## src/rtl/sram_arbiter.sv

```systemverilog
// sram_arbiter: shares the single byte-wide sram port between the loader,
// video fetch and CPU. One access at a time: IDLE -> ISSUE -> WAIT -> DONE.
// The ack is registered, so it appears in the cycle after DONE. While any
// ack is high the arbiter does not grant, so a requester drops req on its ack.
// Optional macro ARB_CPU_FAIRNESS_EN: after VID_MAX consecutive video grants
// with the CPU waiting, the CPU is preferred over video (loader still highest).
module sram_arbiter #(
    parameter int AW      = 25,
    parameter int TIMEOUT = 63
`ifdef ARB_CPU_FAIRNESS_EN
    ,
    parameter int VID_MAX = 4
`endif
) (
    input  logic          clk_sys,
    input  logic          reset,
    input  logic          ld_req,
    input  logic          ld_we,
    input  logic [AW-1:0] ld_addr,
    input  logic [7:0]    ld_din,
    output logic          ld_ack,
    input  logic          vid_req,
    input  logic [AW-1:0] vid_addr,
    output logic          vid_ack,
    input  logic          cpu_req,
    input  logic          cpu_we,
    input  logic [AW-1:0] cpu_addr,
    input  logic [7:0]    cpu_din,
    output logic          cpu_ack,
    output logic [7:0]    rdata,
    output logic [AW-1:0] mem_addr,
    output logic [7:0]    mem_din,
    output logic          mem_we,
    output logic          mem_rd,
    input  logic [7:0]    mem_dout,
    input  logic          mem_ready,
    output logic          timeout_err
);

    typedef enum logic [1:0] {S_IDLE, S_ISSUE, S_WAIT, S_DONE} state_t;
    typedef enum logic [1:0] {OWN_NONE, OWN_LD, OWN_VID, OWN_CPU} owner_t;

    localparam logic [5:0] TO_LIM = 6'(TIMEOUT);

    state_t        state_q, state_d;
    owner_t        owner_q, owner_d;
    logic [AW-1:0] addr_q, addr_d;
    logic [7:0]    din_q, din_d;
    logic          op_we_q, op_we_d;
    logic          mem_we_q, mem_we_d;
    logic          mem_rd_q, mem_rd_d;
    logic [5:0]    cnt_q, cnt_d;
    logic [5:0]    cnt_inc;
    logic [7:0]    rdata_q, rdata_d;
    logic          ld_ack_q, ld_ack_d;
    logic          vid_ack_q, vid_ack_d;
    logic          cpu_ack_q, cpu_ack_d;
    logic          terr_q, terr_d;
    logic          ack_any;
    logic          cpu_first;

    assign ack_any = ld_ack_q | vid_ack_q | cpu_ack_q;

`ifdef ARB_CPU_FAIRNESS_EN
    localparam int RUN_W = $clog2(VID_MAX + 1);
    logic [RUN_W-1:0] vid_run_q, vid_run_d;

    assign cpu_first = cpu_req && (vid_run_q == RUN_W'(VID_MAX));

    // Consecutive video-grant counter used to let a waiting CPU through
    always_ff @(posedge clk_sys) begin
        if (reset) vid_run_q <= '0;
        else       vid_run_q <= vid_run_d;
    end
`else
    assign cpu_first = 1'b0;
`endif

    // Arbitration, access sequencing and output next-state
    always_comb begin
        state_d   = state_q;
        owner_d   = owner_q;
        addr_d    = addr_q;
        din_d     = din_q;
        op_we_d   = op_we_q;
        mem_we_d  = 1'b0;
        mem_rd_d  = 1'b0;
        cnt_d     = cnt_q;
        rdata_d   = rdata_q;
        ld_ack_d  = 1'b0;
        vid_ack_d = 1'b0;
        cpu_ack_d = 1'b0;
        terr_d    = terr_q;
`ifdef ARB_CPU_FAIRNESS_EN
        vid_run_d = vid_run_q;
`endif
        cnt_inc   = (cnt_q == 6'h3F) ? cnt_q : cnt_q + 6'd1;

        unique case (state_q)
            S_IDLE: begin
                if (!ack_any) begin
                    if (ld_req) begin
                        owner_d = OWN_LD;
                        addr_d  = ld_addr;
                        din_d   = ld_din;
                        op_we_d = ld_we;
`ifdef ARB_CPU_FAIRNESS_EN
                        vid_run_d = '0;
`endif
                    end else if (cpu_req && (cpu_first || !vid_req)) begin
                        owner_d = OWN_CPU;
                        addr_d  = cpu_addr;
                        din_d   = cpu_din;
                        op_we_d = cpu_we;
`ifdef ARB_CPU_FAIRNESS_EN
                        vid_run_d = '0;
`endif
                    end else if (vid_req) begin
                        owner_d = OWN_VID;
                        addr_d  = vid_addr;
                        op_we_d = 1'b0;
`ifdef ARB_CPU_FAIRNESS_EN
                        vid_run_d = cpu_req ? vid_run_q + 1'b1 : '0;
`endif
                    end
                    if (owner_d != OWN_NONE) begin
                        state_d  = S_ISSUE;
                        mem_we_d = op_we_d;
                        mem_rd_d = !op_we_d;
                    end
                end
            end
            S_ISSUE: begin
                cnt_d   = '0;
                state_d = S_WAIT;
            end
            S_WAIT: begin
                cnt_d = cnt_inc;
                if (mem_ready) begin
                    if (!op_we_q) rdata_d = mem_dout;
                    state_d = S_DONE;
                end else if (cnt_inc >= TO_LIM) begin
                    terr_d = 1'b1;
                    if (!op_we_q) rdata_d = 8'hFF;
                    state_d = S_DONE;
                end
            end
            S_DONE: begin
                unique case (owner_q)
                    OWN_LD:  ld_ack_d  = 1'b1;
                    OWN_VID: vid_ack_d = 1'b1;
                    OWN_CPU: cpu_ack_d = 1'b1;
                    default: ;
                endcase
                owner_d = OWN_NONE;
                state_d = S_IDLE;
            end
            default: state_d = S_IDLE;
        endcase
    end

    // State and registered outputs
    always_ff @(posedge clk_sys) begin
        if (reset) begin
            state_q   <= S_IDLE;
            owner_q   <= OWN_NONE;
            addr_q    <= '0;
            din_q     <= '0;
            op_we_q   <= 1'b0;
            mem_we_q  <= 1'b0;
            mem_rd_q  <= 1'b0;
            cnt_q     <= '0;
            rdata_q   <= '0;
            ld_ack_q  <= 1'b0;
            vid_ack_q <= 1'b0;
            cpu_ack_q <= 1'b0;
            terr_q    <= 1'b0;
        end else begin
            state_q   <= state_d;
            owner_q   <= owner_d;
            addr_q    <= addr_d;
            din_q     <= din_d;
            op_we_q   <= op_we_d;
            mem_we_q  <= mem_we_d;
            mem_rd_q  <= mem_rd_d;
            cnt_q     <= cnt_d;
            rdata_q   <= rdata_d;
            ld_ack_q  <= ld_ack_d;
            vid_ack_q <= vid_ack_d;
            cpu_ack_q <= cpu_ack_d;
            terr_q    <= terr_d;
        end
    end

    assign ld_ack      = ld_ack_q;
    assign vid_ack     = vid_ack_q;
    assign cpu_ack     = cpu_ack_q;
    assign rdata       = rdata_q;
    assign mem_addr    = addr_q;
    assign mem_din     = din_q;
    assign mem_we      = mem_we_q;
    assign mem_rd      = mem_rd_q;
    assign timeout_err = terr_q;

endmodule

```

## config.mk

```make
export PLATFORM = ihp-sg13g2
export DESIGN_NAME = sram_arbiter
export DESIGN_NICKNAME = d
export VERILOG_FILES = /design/src/rtl/sram_arbiter.sv
export SDC_FILE = /design/constraint.sdc
export NUM_CORES = 1
export LEC_CHECK = 0
export BUFFER_PORTS_ARGS = -buffer_cell sg13g2_buf_2
export CORE_MARGIN = 20
export CORE_UTILIZATION = 42
export CTS_CLUSTER_SIZE = 6
export DETAILED_ROUTE_END_ITERATION = 16
export PLACE_DENSITY = 0.74
export SLEW_MARGIN = 20
export SYNTH_ARGS = -nofsm -noshare
export SYNTH_HDL_FRONTEND = slang
export SYNTH_SLANG_ARGS = --single-unit
export TNS_END_PERCENT = 100
```

## constraint.sdc

```tcl
create_clock -name clk_sys -period 1.4 [get_ports clk_sys]
set_clock_uncertainty 0.1 [all_clocks]
set_input_delay 0.42 -clock clk_sys [delete_from_list [all_inputs] [get_ports clk_sys]]
set_output_delay 0.42 -clock clk_sys [all_outputs]
set_load 0.01 [all_outputs]
```

==> flow_metrics.tcl, run 1 <==
set metrics [dict create \
    ys_seq_area_frac 0.478 \
    drtIter0Drc 155 \
    diodes 0 \
    fin_cells 647 \
    rows 30 \
    design_area_um2 8570 \
    nFillCells 713 \
    grt_pass1_wl_mm 24.2 \
    synth.most_common_cell "dfrbpq_1" \
    dpl.cell_count 623 \
    maxClockFrequency_mhz 767 \
    clock_sinks 58 \
    dpl.hpwl_mm 13.4 \
    status "complete, but fails checks" \
    wl_mm 15.9 \
    syn_inst 383 \
    power.total_uw 4610 \
    synth-simple-area-share 0.305 \
    area_growth_pct 44.2 \
    maxCapViolations 0 \
    gr-total-overflow 0 \
    netlist_top_cells_count "dfrbpq_1 (58), nor3_1 (56), a21oi_1 (45)" \
    grt_max_degree 17 \
    synth-compound-area-share 0.120 \
    clock_path_buffers 2 \
    num_vias 3503 \
    synth_flop_cell "dfrbpq_1" \
    cts_tree "done" \
    max_slew.worst_pin.slew_ns 0.238 \
    fin_crit_ns 1.30 \
    core-area_um2 13400 \
    port_buffers 153 \
    grt_pass1_vias 3728 \
    drc_errors 0 \
    worstSkewPairLatency_ns 0.32 \
    min_path_type "input port to flip-flop" \
    cts.root.buffer_cell "buf_4" \
    synthMuxAreaShare 0.0275 \
    route.detailed.wl_per_inst_um 24.6 \
    ir_drop_v 0.00708 \
    wl_metal4_um 253 \
    rsz0062_at_grt "no" \
    critPathMaxFanout 8 \
    p_leak_uw 0.354 \
    clkTransAtPathRegs_ns 0.03 \
    ys_ff_latch 58 \
    antenna_left 0 \
    htreeDepth 4 \
    die_w_um 159 \
    worstSetupEndpointType "flip-flop" \
    synth_top_area_cell "dfrbpq_1" \
    synth_warnings 1 \
    wl_metal2_mm 8.15 \
    multiInputGateArea_um2 2700 \
    routabilityCongestion 0.615 \
    start_kind "flip-flop" \
    ios 154 \
    synth.distinct_cells 27 \
    drv_fanout 1 \
    synth_area_um2 5950 \
    die_h_um 159 \
    critical_path_class "flip-flop to flip-flop" \
    nNetsFinal 750 \
    seq_area_um2 2840 \
    synthTopCellsByArea "dfrbpq_1 (48%), nor3_1 (8.5%), a21oi_1 (6.9%)" \
    drive_gt1_frac 0.311 \
    antenna_found_initial 0 \
    cp.required_ns 1.49 \
    synth_comb_area_leader "simple AND/OR/NAND/NOR gates" \
    max-slew-margin-rel 0.905 \
    syn_avg_cell_area_um2 15.5 \
    cts_buffers 17 \
    fin_crit_sh 0.932 \
    yosys.area.top_type_share 0.478 \
    taps 0 \
    initial_core_util 0.442 \
    worstPathArrival_ns 1.39 \
    wl_metal3_mm 7.52 \
    drt-vias-per-instance 5.41 \
    hold_viol_final 0 \
    power_density_nw_per_um2 538 \
    setup_viol 0 \
    synth_xor_area_frac 0 \
    dieArea_um2 25300 \
    dpl_cell_area_um2 8120 \
    dr.pass1.iters 4 \
    drv_slew 0 \
    violations "fanout limit" \
    cts_hold_repair.buffers 0 \
    grt_usage 0.0846 \
]
==> area by class of cell <==
type / instances / area share
clock buffer: 17 / 0.0457
clock inverter: 6 / 0.00381
inverter: 22 / 0.0140
multi-input combinational: 267 / 0.315
sequential: 58 / 0.332
tie: 58 / 0.0491
timing repair buffer: 219 / 0.241
==> registers in the layout, summed over array words and instances, names as in the netlist <==
name	cells
ld_ack	1
cpu_ack	1
mem_we	1
cnt_q	6
mem_rd	1
vid_ack	1
owner_q	2
timeout_err	1
rdata	8
mem_din	8
op_we_q	1
state_q	2
mem_addr	25
==> path summary, 6_finish.rpt <==
check / from / endpoint / slack, ns / depth (start not counted)
worst max register to register: ld_ack / mem_addr[8] / 0.1 / 6
worst min-delay path: reset / timeout_err / 0.16 / 2
worst min register to register: timeout_err / timeout_err / 0.19 / 2
worst max-delay path: ld_ack / mem_addr[8] / 0.1 / 6
==> where the power goes <==
group	switching [uW]	internal (uW)
Combinational	371	403
Sequential	56.3	2430
Clock	480	871
==> critical path: stages, from the launching register on <==
cell and delay, ns:
dfrbpq_1 0.19, nor4_2 0.20, nand3_1 0.17, buf_8 0.13, buf_8 0.08, or4_1 0.20, a21oi_1 0.08
==> logic make-up (layout without fill, tap and decap cells) <==
kind of cell           Yosys count  count (layout)
multiplexers                     9               9
AND/OR/NAND/NOR                185             185
other                            1              58
flip-flops                      58              58
AO/OA/AOI/OAI                   73              73
buffers and inverters           57             264
==> stage by stage <==
stage / util / setup slack (ns) / TNS (ns) / hold slack [ns]
5_1_grt: 0.638 / 0.00409 / 0 / 0.141
3_3_place_gp: 0.604 / -0.0270 / -0.245 / 0.178
4_1_cts: 0.636 / 0.0645 / 0 / 0.147
3_5_place_dp: 0.604 / -0.0602 / -0.868 / 0.176
2_1_floorplan: - / 0.0231 / 0 / 0.165
6_report: 0.638 / 0.0956 / 0 / 0.160
==> cells in the final DEF (no fill, tap or decap) <==
master,count
tiehi,58
a21oi_2,2
a21oi_1,43
buf_4,7
inv_1,28
dfrbpq_2,1
nor2_1,12
o21ai_1,17
nand2b_1,3
a221oi_1,9
buf_8,24
nand2_1,33
or3_1,2
mux2_1,9
and3_1,3
or4_1,25
buf_2,166
nand4_1,1
nor4_2,1
nand3b_1,8
and4_1,2
nor2b_1,27
nor4_1,4
nand3_1,3
buf_1,39
or2_1,1
nor3_1,56
a22oi_1,2
dfrbpq_1,57
and2_1,4
==> routing by layer <==
layer   GRT usage  vias up  part of all wire
Metal1          -     1869                 -
Metal2      0.198     1584              0.51
Metal3      0.145       50              0.47
Metal4   0.000712        0             0.016
Metal5          0        -                 0
==> repair_timing <==
action | CTS | global route
resized for setup | 0 | 4
setup buffers | 0 | 1
endpoints found under the hold margin | 0 | 0
endpoints found under the setup margin | 0 | 12
(Power assumes the default switching activity.)
==> inputs of run 2 (changes only) <==
- CORE_UTILIZATION: 42 -> 45
- PLACE_DENSITY: 0.74 -> 0.78
- SLEW_MARGIN: 20 -> 40
==> run 2 against run 1 <==
Compared with the run above: the run still ends with fanout limit unresolved; via count down 1.8%; worst hold slack better by 0.0084 ns; flip-flop and latch count unchanged; first-iteration DRC count is 0.65% higher; sequential power hardly changed; wire length decreased by 4.1%; clock power about the same; setup slack improved by 0.026 ns; core utilization rose by 4.1 points; final cell count is 0.46% lower; final area decreased by 0.51%; critical path depth stayed put; critical path type unchanged; critical endpoint is now mem_addr[18]; largest cell class unchanged; highest routed layer unchanged.
==> flow_metrics.tcl, run 2 (synthesis results as in run 1) <==
set metrics [dict create \
    status "complete, but fails checks" \
    violations "fanout limit" \
    max-slew-margin-rel 0.914 \
    cts_tree "done" \
    rr_startpoint "ld_ack" \
    gr-total-overflow 0 \
    grtUsagemetal2 0.215 \
    taps 0 \
    die_h_um 155 \
    setup_slack_ns 0.122 \
    grt_pass1_wl_mm 23.1 \
    area_growth_pct 43.5 \
    maxClockFrequency_mhz 782 \
    power_density_nw_per_um2 537 \
    cp.required_ns 1.50 \
    drtIter0Drc 156 \
    antenna_left 0 \
    worstPathArrival_ns 1.38 \
    metal3_usage 0.140 \
    grt_pass1_vias 3534 \
    postCtsSetupBuffers 0 \
    final_common_cell "buf_2" \
    dr.pass1.iters 4 \
    critical_path_class "flip-flop to flip-flop" \
    cts-resized-gates 0 \
    initial_core_util 0.473 \
    cts_hold_repair.buffers 0 \
    largest_reg_flops 25 \
    start_kind "flip-flop" \
    cts.root.buffer_cell "buf_4" \
    hold_viol_final 0 \
    ir_drop_v 0.00552 \
    fin_crit_ns 1.28 \
    max_slew.worst_pin.slew_ns 0.216 \
    path_cells "nor4_2, nand3_1, buf_8, buf_2, or4_1, a21oi_1" \
    core-area_um2 12600 \
    drc_errors 0 \
    drt-vias-per-instance 5.34 \
    drv_fanout 1 \
    cpLargestDelayFamily "simple AND/OR/NAND/NOR gates" \
    worstSetupEndpointType "flip-flop" \
    startpoint "ld_ack" \
    dpl_worst_slack_ns -0.0865 \
    drive_gt1_frac 0.306 \
    crit_slowest_cell "or4_1" \
    diodes 0 \
    dieArea_um2 24000 \
    wl_mm 15.3 \
    die_w_um 155 \
    rsz0062_at_grt "no" \
    clock_sinks 58 \
    routabilityCongestion 0.625 \
    num_vias 3439 \
    p_leak_uw 0.307 \
    dpl.hpwl_mm 12.8 \
    fin_setup_tns_ns 0 \
    grt_usage 0.0866 \
    drv_slew 0 \
    critPathMaxFanout 8 \
    grt_max_degree 17 \
    nFillCells 642 \
    htreeDepth 4 \
    fin_crit_sh 0.913 \
    min-delay-start "mem_dout[4]" \
    ios 154 \
    antenna_found_initial 0 \
    worstSkewPairLatency_ns 0.33 \
    maxCapViolations 0 \
    rows 29 \
    crit_path_max_incr_delay_ns 0.21 \
    clock_path_buffers 2 \
    route.detailed.wl_per_inst_um 23.7 \
    grt_use_metal4 0.000385 \
    port_buffers 153 \
    cts_buffers 17 \
    nNetsFinal 747 \
    clkTransAtPathRegs_ns 0.03 \
    setup_viol 0 \
    final_cell_mix "buf_2 (168), dfrbpq_1 (58), tiehi (58)" \
    critical_path.n_buffers_inverters 2 \
    min_path_type "input port to flip-flop" \
    grt-busiest-layer "Metal2" \
]
==> run 2: cell count changes in the layout (fill, tap and decap cells not counted), moves of 2 or more <==
cell / before / now
a21oi_1: 43 / 45
a21oi_2: 2 / 0
buf_4: 7 / 3
buf_1: 39 / 37
buf_2: 166 / 168
==> run 2: worst paths after layout <==
kind                        to  slack, ns  depth (start not counted)
setup reg to reg  mem_addr[18]       0.12                          6
hold / removal        rdata[4]       0.17                          3
hold reg to reg    timeout_err       0.18                          2
setup / recovery  mem_addr[18]       0.12                          6
==> run 2: worst min-delay path, delay by kind of cell <==
kind / cells / cell delay, ns
AO/OA/AOI/OAI: 1 / 0.06
buffers and inverters: 2 / 0.09
==> run 2: where the power goes <==
part           total (uW)  internal [uW]  switching (uW)
Clock                1350            872             477
Combinational         751            386             365
Sequential           2480           2430            51.1
Total                4580           3690             894
==> run 2: area by class of cell <==
class | count | area (um2) | area share
flip-flops and latches | 58 | 2840 | 0.333
multi-input cells | 267 | 2690 | 0.315
repair buffers | 216 | 2030 | 0.238
tie cells | 58 | 421 | 0.0493
clock buffers | 17 | 392 | 0.0459
inverters | 22 | 120 | 0.0140
clock inverters | 6 | 32.7 | 0.00383
==> run 2: layer usage <==
layer,routed length (um),share of wire,vias up
Metal1,-,-,1857
Metal4,321,0.021,0
Metal3,6830,0.45,60
Metal2,8120,0.53,1522
Metal5,0,0,-
==> run 2: per-stage QoR <==
| step | cells | power (uW) | utilization | instance area [um2] | hold WS (ns) |
|---|---|---|---|---|---|
| finish | 644 | 4580 | 0.678 | 8530 | 0.169 |
| CTS | 644 | 4620 | 0.678 | 8530 | 0.162 |
| global route | 644 | 4760 | 0.678 | 8530 | 0.156 |
| floorplan | 440 | 2880 | - | 6360 | 0.165 |
| global placement | 621 | 3240 | 0.645 | 8110 | 0.178 |
| detailed placement | 621 | 3260 | 0.645 | 8110 | 0.178 |
==> inputs of run 3 (changes only) <==
- CELL_PAD_IN_SITES_DETAIL_PLACEMENT: unset -> 0
- CELL_PAD_IN_SITES_GLOBAL_PLACEMENT: unset -> 1
- CORE_UTILIZATION: 45 -> 34
- PLACE_DENSITY: 0.78 -> unset
- PLACE_DENSITY_LB_ADDON: unset -> 0.1
==> run 3 against run 2 <==
Compared with the run above: the run still ends with fanout limit unresolved; largest cell class unchanged; register-to-register slack about the same; setup slack better by 0.00057 ns; sequential share of layout area down 0.42 points; critical endpoint unchanged; largest power group unchanged; highest routed layer unchanged; critical path depth unchanged; global-route usage down 1.4 points; final area up 1.3%; die area up 24%.
==> flow_metrics.tcl, run 3 (synthesis results as in run 1) <==
set metrics [dict create \
    taps 0 \
    dpl.hpwl_mm 13.2 \
    antenna_found_initial 0 \
    clkTransAtPathRegs_ns 0.03 \
    max-slew-margin-rel 0.831 \
    setup_viol 0 \
    num_vias 3357 \
    max_slew.worst_pin.slew_ns 0.423 \
    clock_path_buffers 2 \
    drt-vias-per-instance 5.20 \
    dr.pass1.iters 6 \
    maxCapViolations 0 \
    grt_usage 0.0727 \
    drtIter0Drc 115 \
    status "complete, but fails checks" \
    core-area_um2 17000 \
    cts_hold_repair.buffers 0 \
    swShare 0.197 \
    power.total_uw 4620 \
    die_h_um 172 \
    drv_fanout 1 \
    p_leak_uw 0.567 \
    routabilityCongestion 0.582 \
    grt_max_degree 17 \
    dieArea_um2 29700 \
    internal_power_uw 3710 \
    worstPathArrival_ns 1.37 \
    start_kind "flip-flop" \
    route.detailed.wl_per_inst_um 24.3 \
    cts_buffers 17 \
    postCtsSetupBuffers 0 \
    maxClockFrequency_mhz 783 \
    min_path_type "input port to flip-flop" \
    setup_slack_ns 0.123 \
    fin_crit_sh 0.912 \
    antenna_left 0 \
    dpl.cell_count 623 \
    hold_viol_final 0 \
    initial_core_util 0.350 \
    nNetsFinal 749 \
    critPathMaxFanout 8 \
    fin_crit_ns 1.28 \
    rsz0062_at_grt "no" \
    dpl_worst_slack_ns -0.0856 \
    diodes 0 \
    largest_reg_flops 25 \
    clock_sinks 58 \
    comb_power_share 0.168 \
    fin_setup_tns_ns 0 \
    cts.root.buffer_cell "buf_4" \
    ios 154 \
    wl_mm 15.7 \
    port_buffers 153 \
    p_clk_frac 0.294 \
    worstSetupEndpointType "flip-flop" \
    gr-total-overflow 0 \
    finish.utilization 0.509 \
    area_growth_pct 45.3 \
    seqPwrFrac 0.537 \
    cp.required_ns 1.49 \
    final_cell_mix "buf_2 (161), dfrbpq_1 (58), tiehi (58)" \
    htreeDepth 4 \
    rows 34 \
    final_common_cell "buf_2" \
    p_sw_uw 908 \
    die_w_um 172 \
    critical_path_class "flip-flop to flip-flop" \
    ir_drop_v 0.00612 \
    power_density_nw_per_um2 534 \
    worstSkewPairLatency_ns 0.33 \
    drc_errors 0 \
    violations "fanout limit" \
    grt_pass1_wl_mm 23.6 \
    cts_tree "done" \
    drv_slew 0 \
    cts-resized-gates 0 \
    fin_cells 646 \
    drive_gt1_frac 0.303 \
    grt_pass1_vias 3674 \
]
-- run 3: changes by cell type in the layout (fill, tap and decap cells not counted), sizes merged --
cell and delta:
buf +2
-- run 3: layout make-up --
| cell class | instances | area (um2) |
|---|---|---|
| multi-input combinational | 267 | 2690 |
| timing repair buffer | 218 | 2140 |
| sequential | 58 | 2840 |
| clock inverter | 6 | 32.7 |
| tie | 58 | 421 |
| fill | 1031 | 8320 |
| inverter | 22 | 120 |
| clock buffer | 17 | 392 |
-- run 3: worst max-delay path, cell delays in order, from the launching register on --
cell,delay (ns)
dfrbpq_1,0.19
nor4_2,0.18
nand3_1,0.18
buf_8,0.14
buf_8,0.08
or4_1,0.20
a21oi_1,0.08
-- run 3: path summary, 6_finish.rpt --
check	startpoint	endpoint	slack (ns)	cells past startpoint
setup / recovery	ld_ack	mem_addr[18]	0.12	6
hold / removal	mem_dout[3]	rdata[3]	0.17	3
setup reg to reg	ld_ack	mem_addr[18]	0.12	6
hold reg to reg	timeout_err	timeout_err	0.19	2
-- run 3: power by group through the flow --
stage / Combinational (uW) / Sequential [uW] / Clock (uW)
floorplan: 367 / 2520 / 0
detailed placement: 781 / 2510 / 0
global route: 856 / 2490 / 1490
CTS: 783 / 2480 / 1400
finish: 777 / 2480 / 1360
global placement: 779 / 2500 / 0
-- run 3: stage by stage --
stage | hold WS, ns | instance area [um2]
finish | 0.174 | 8640
global route | 0.153 | 8640
CTS | 0.159 | 8640
detailed placement | 0.179 | 8220
global placement | 0.181 | 8220
floorplan | 0.165 | 6360
-- run 3: per-layer routing --
metal	part of all wire	global-route usage	wire [um]	vias to the layer above
Metal2	0.51	0.168	8050	1461
Metal5	0	0	0	-
Metal1	-	-	-	1874
Metal3	0.47	0.127	7440	22
Metal4	0.013	0	207	0
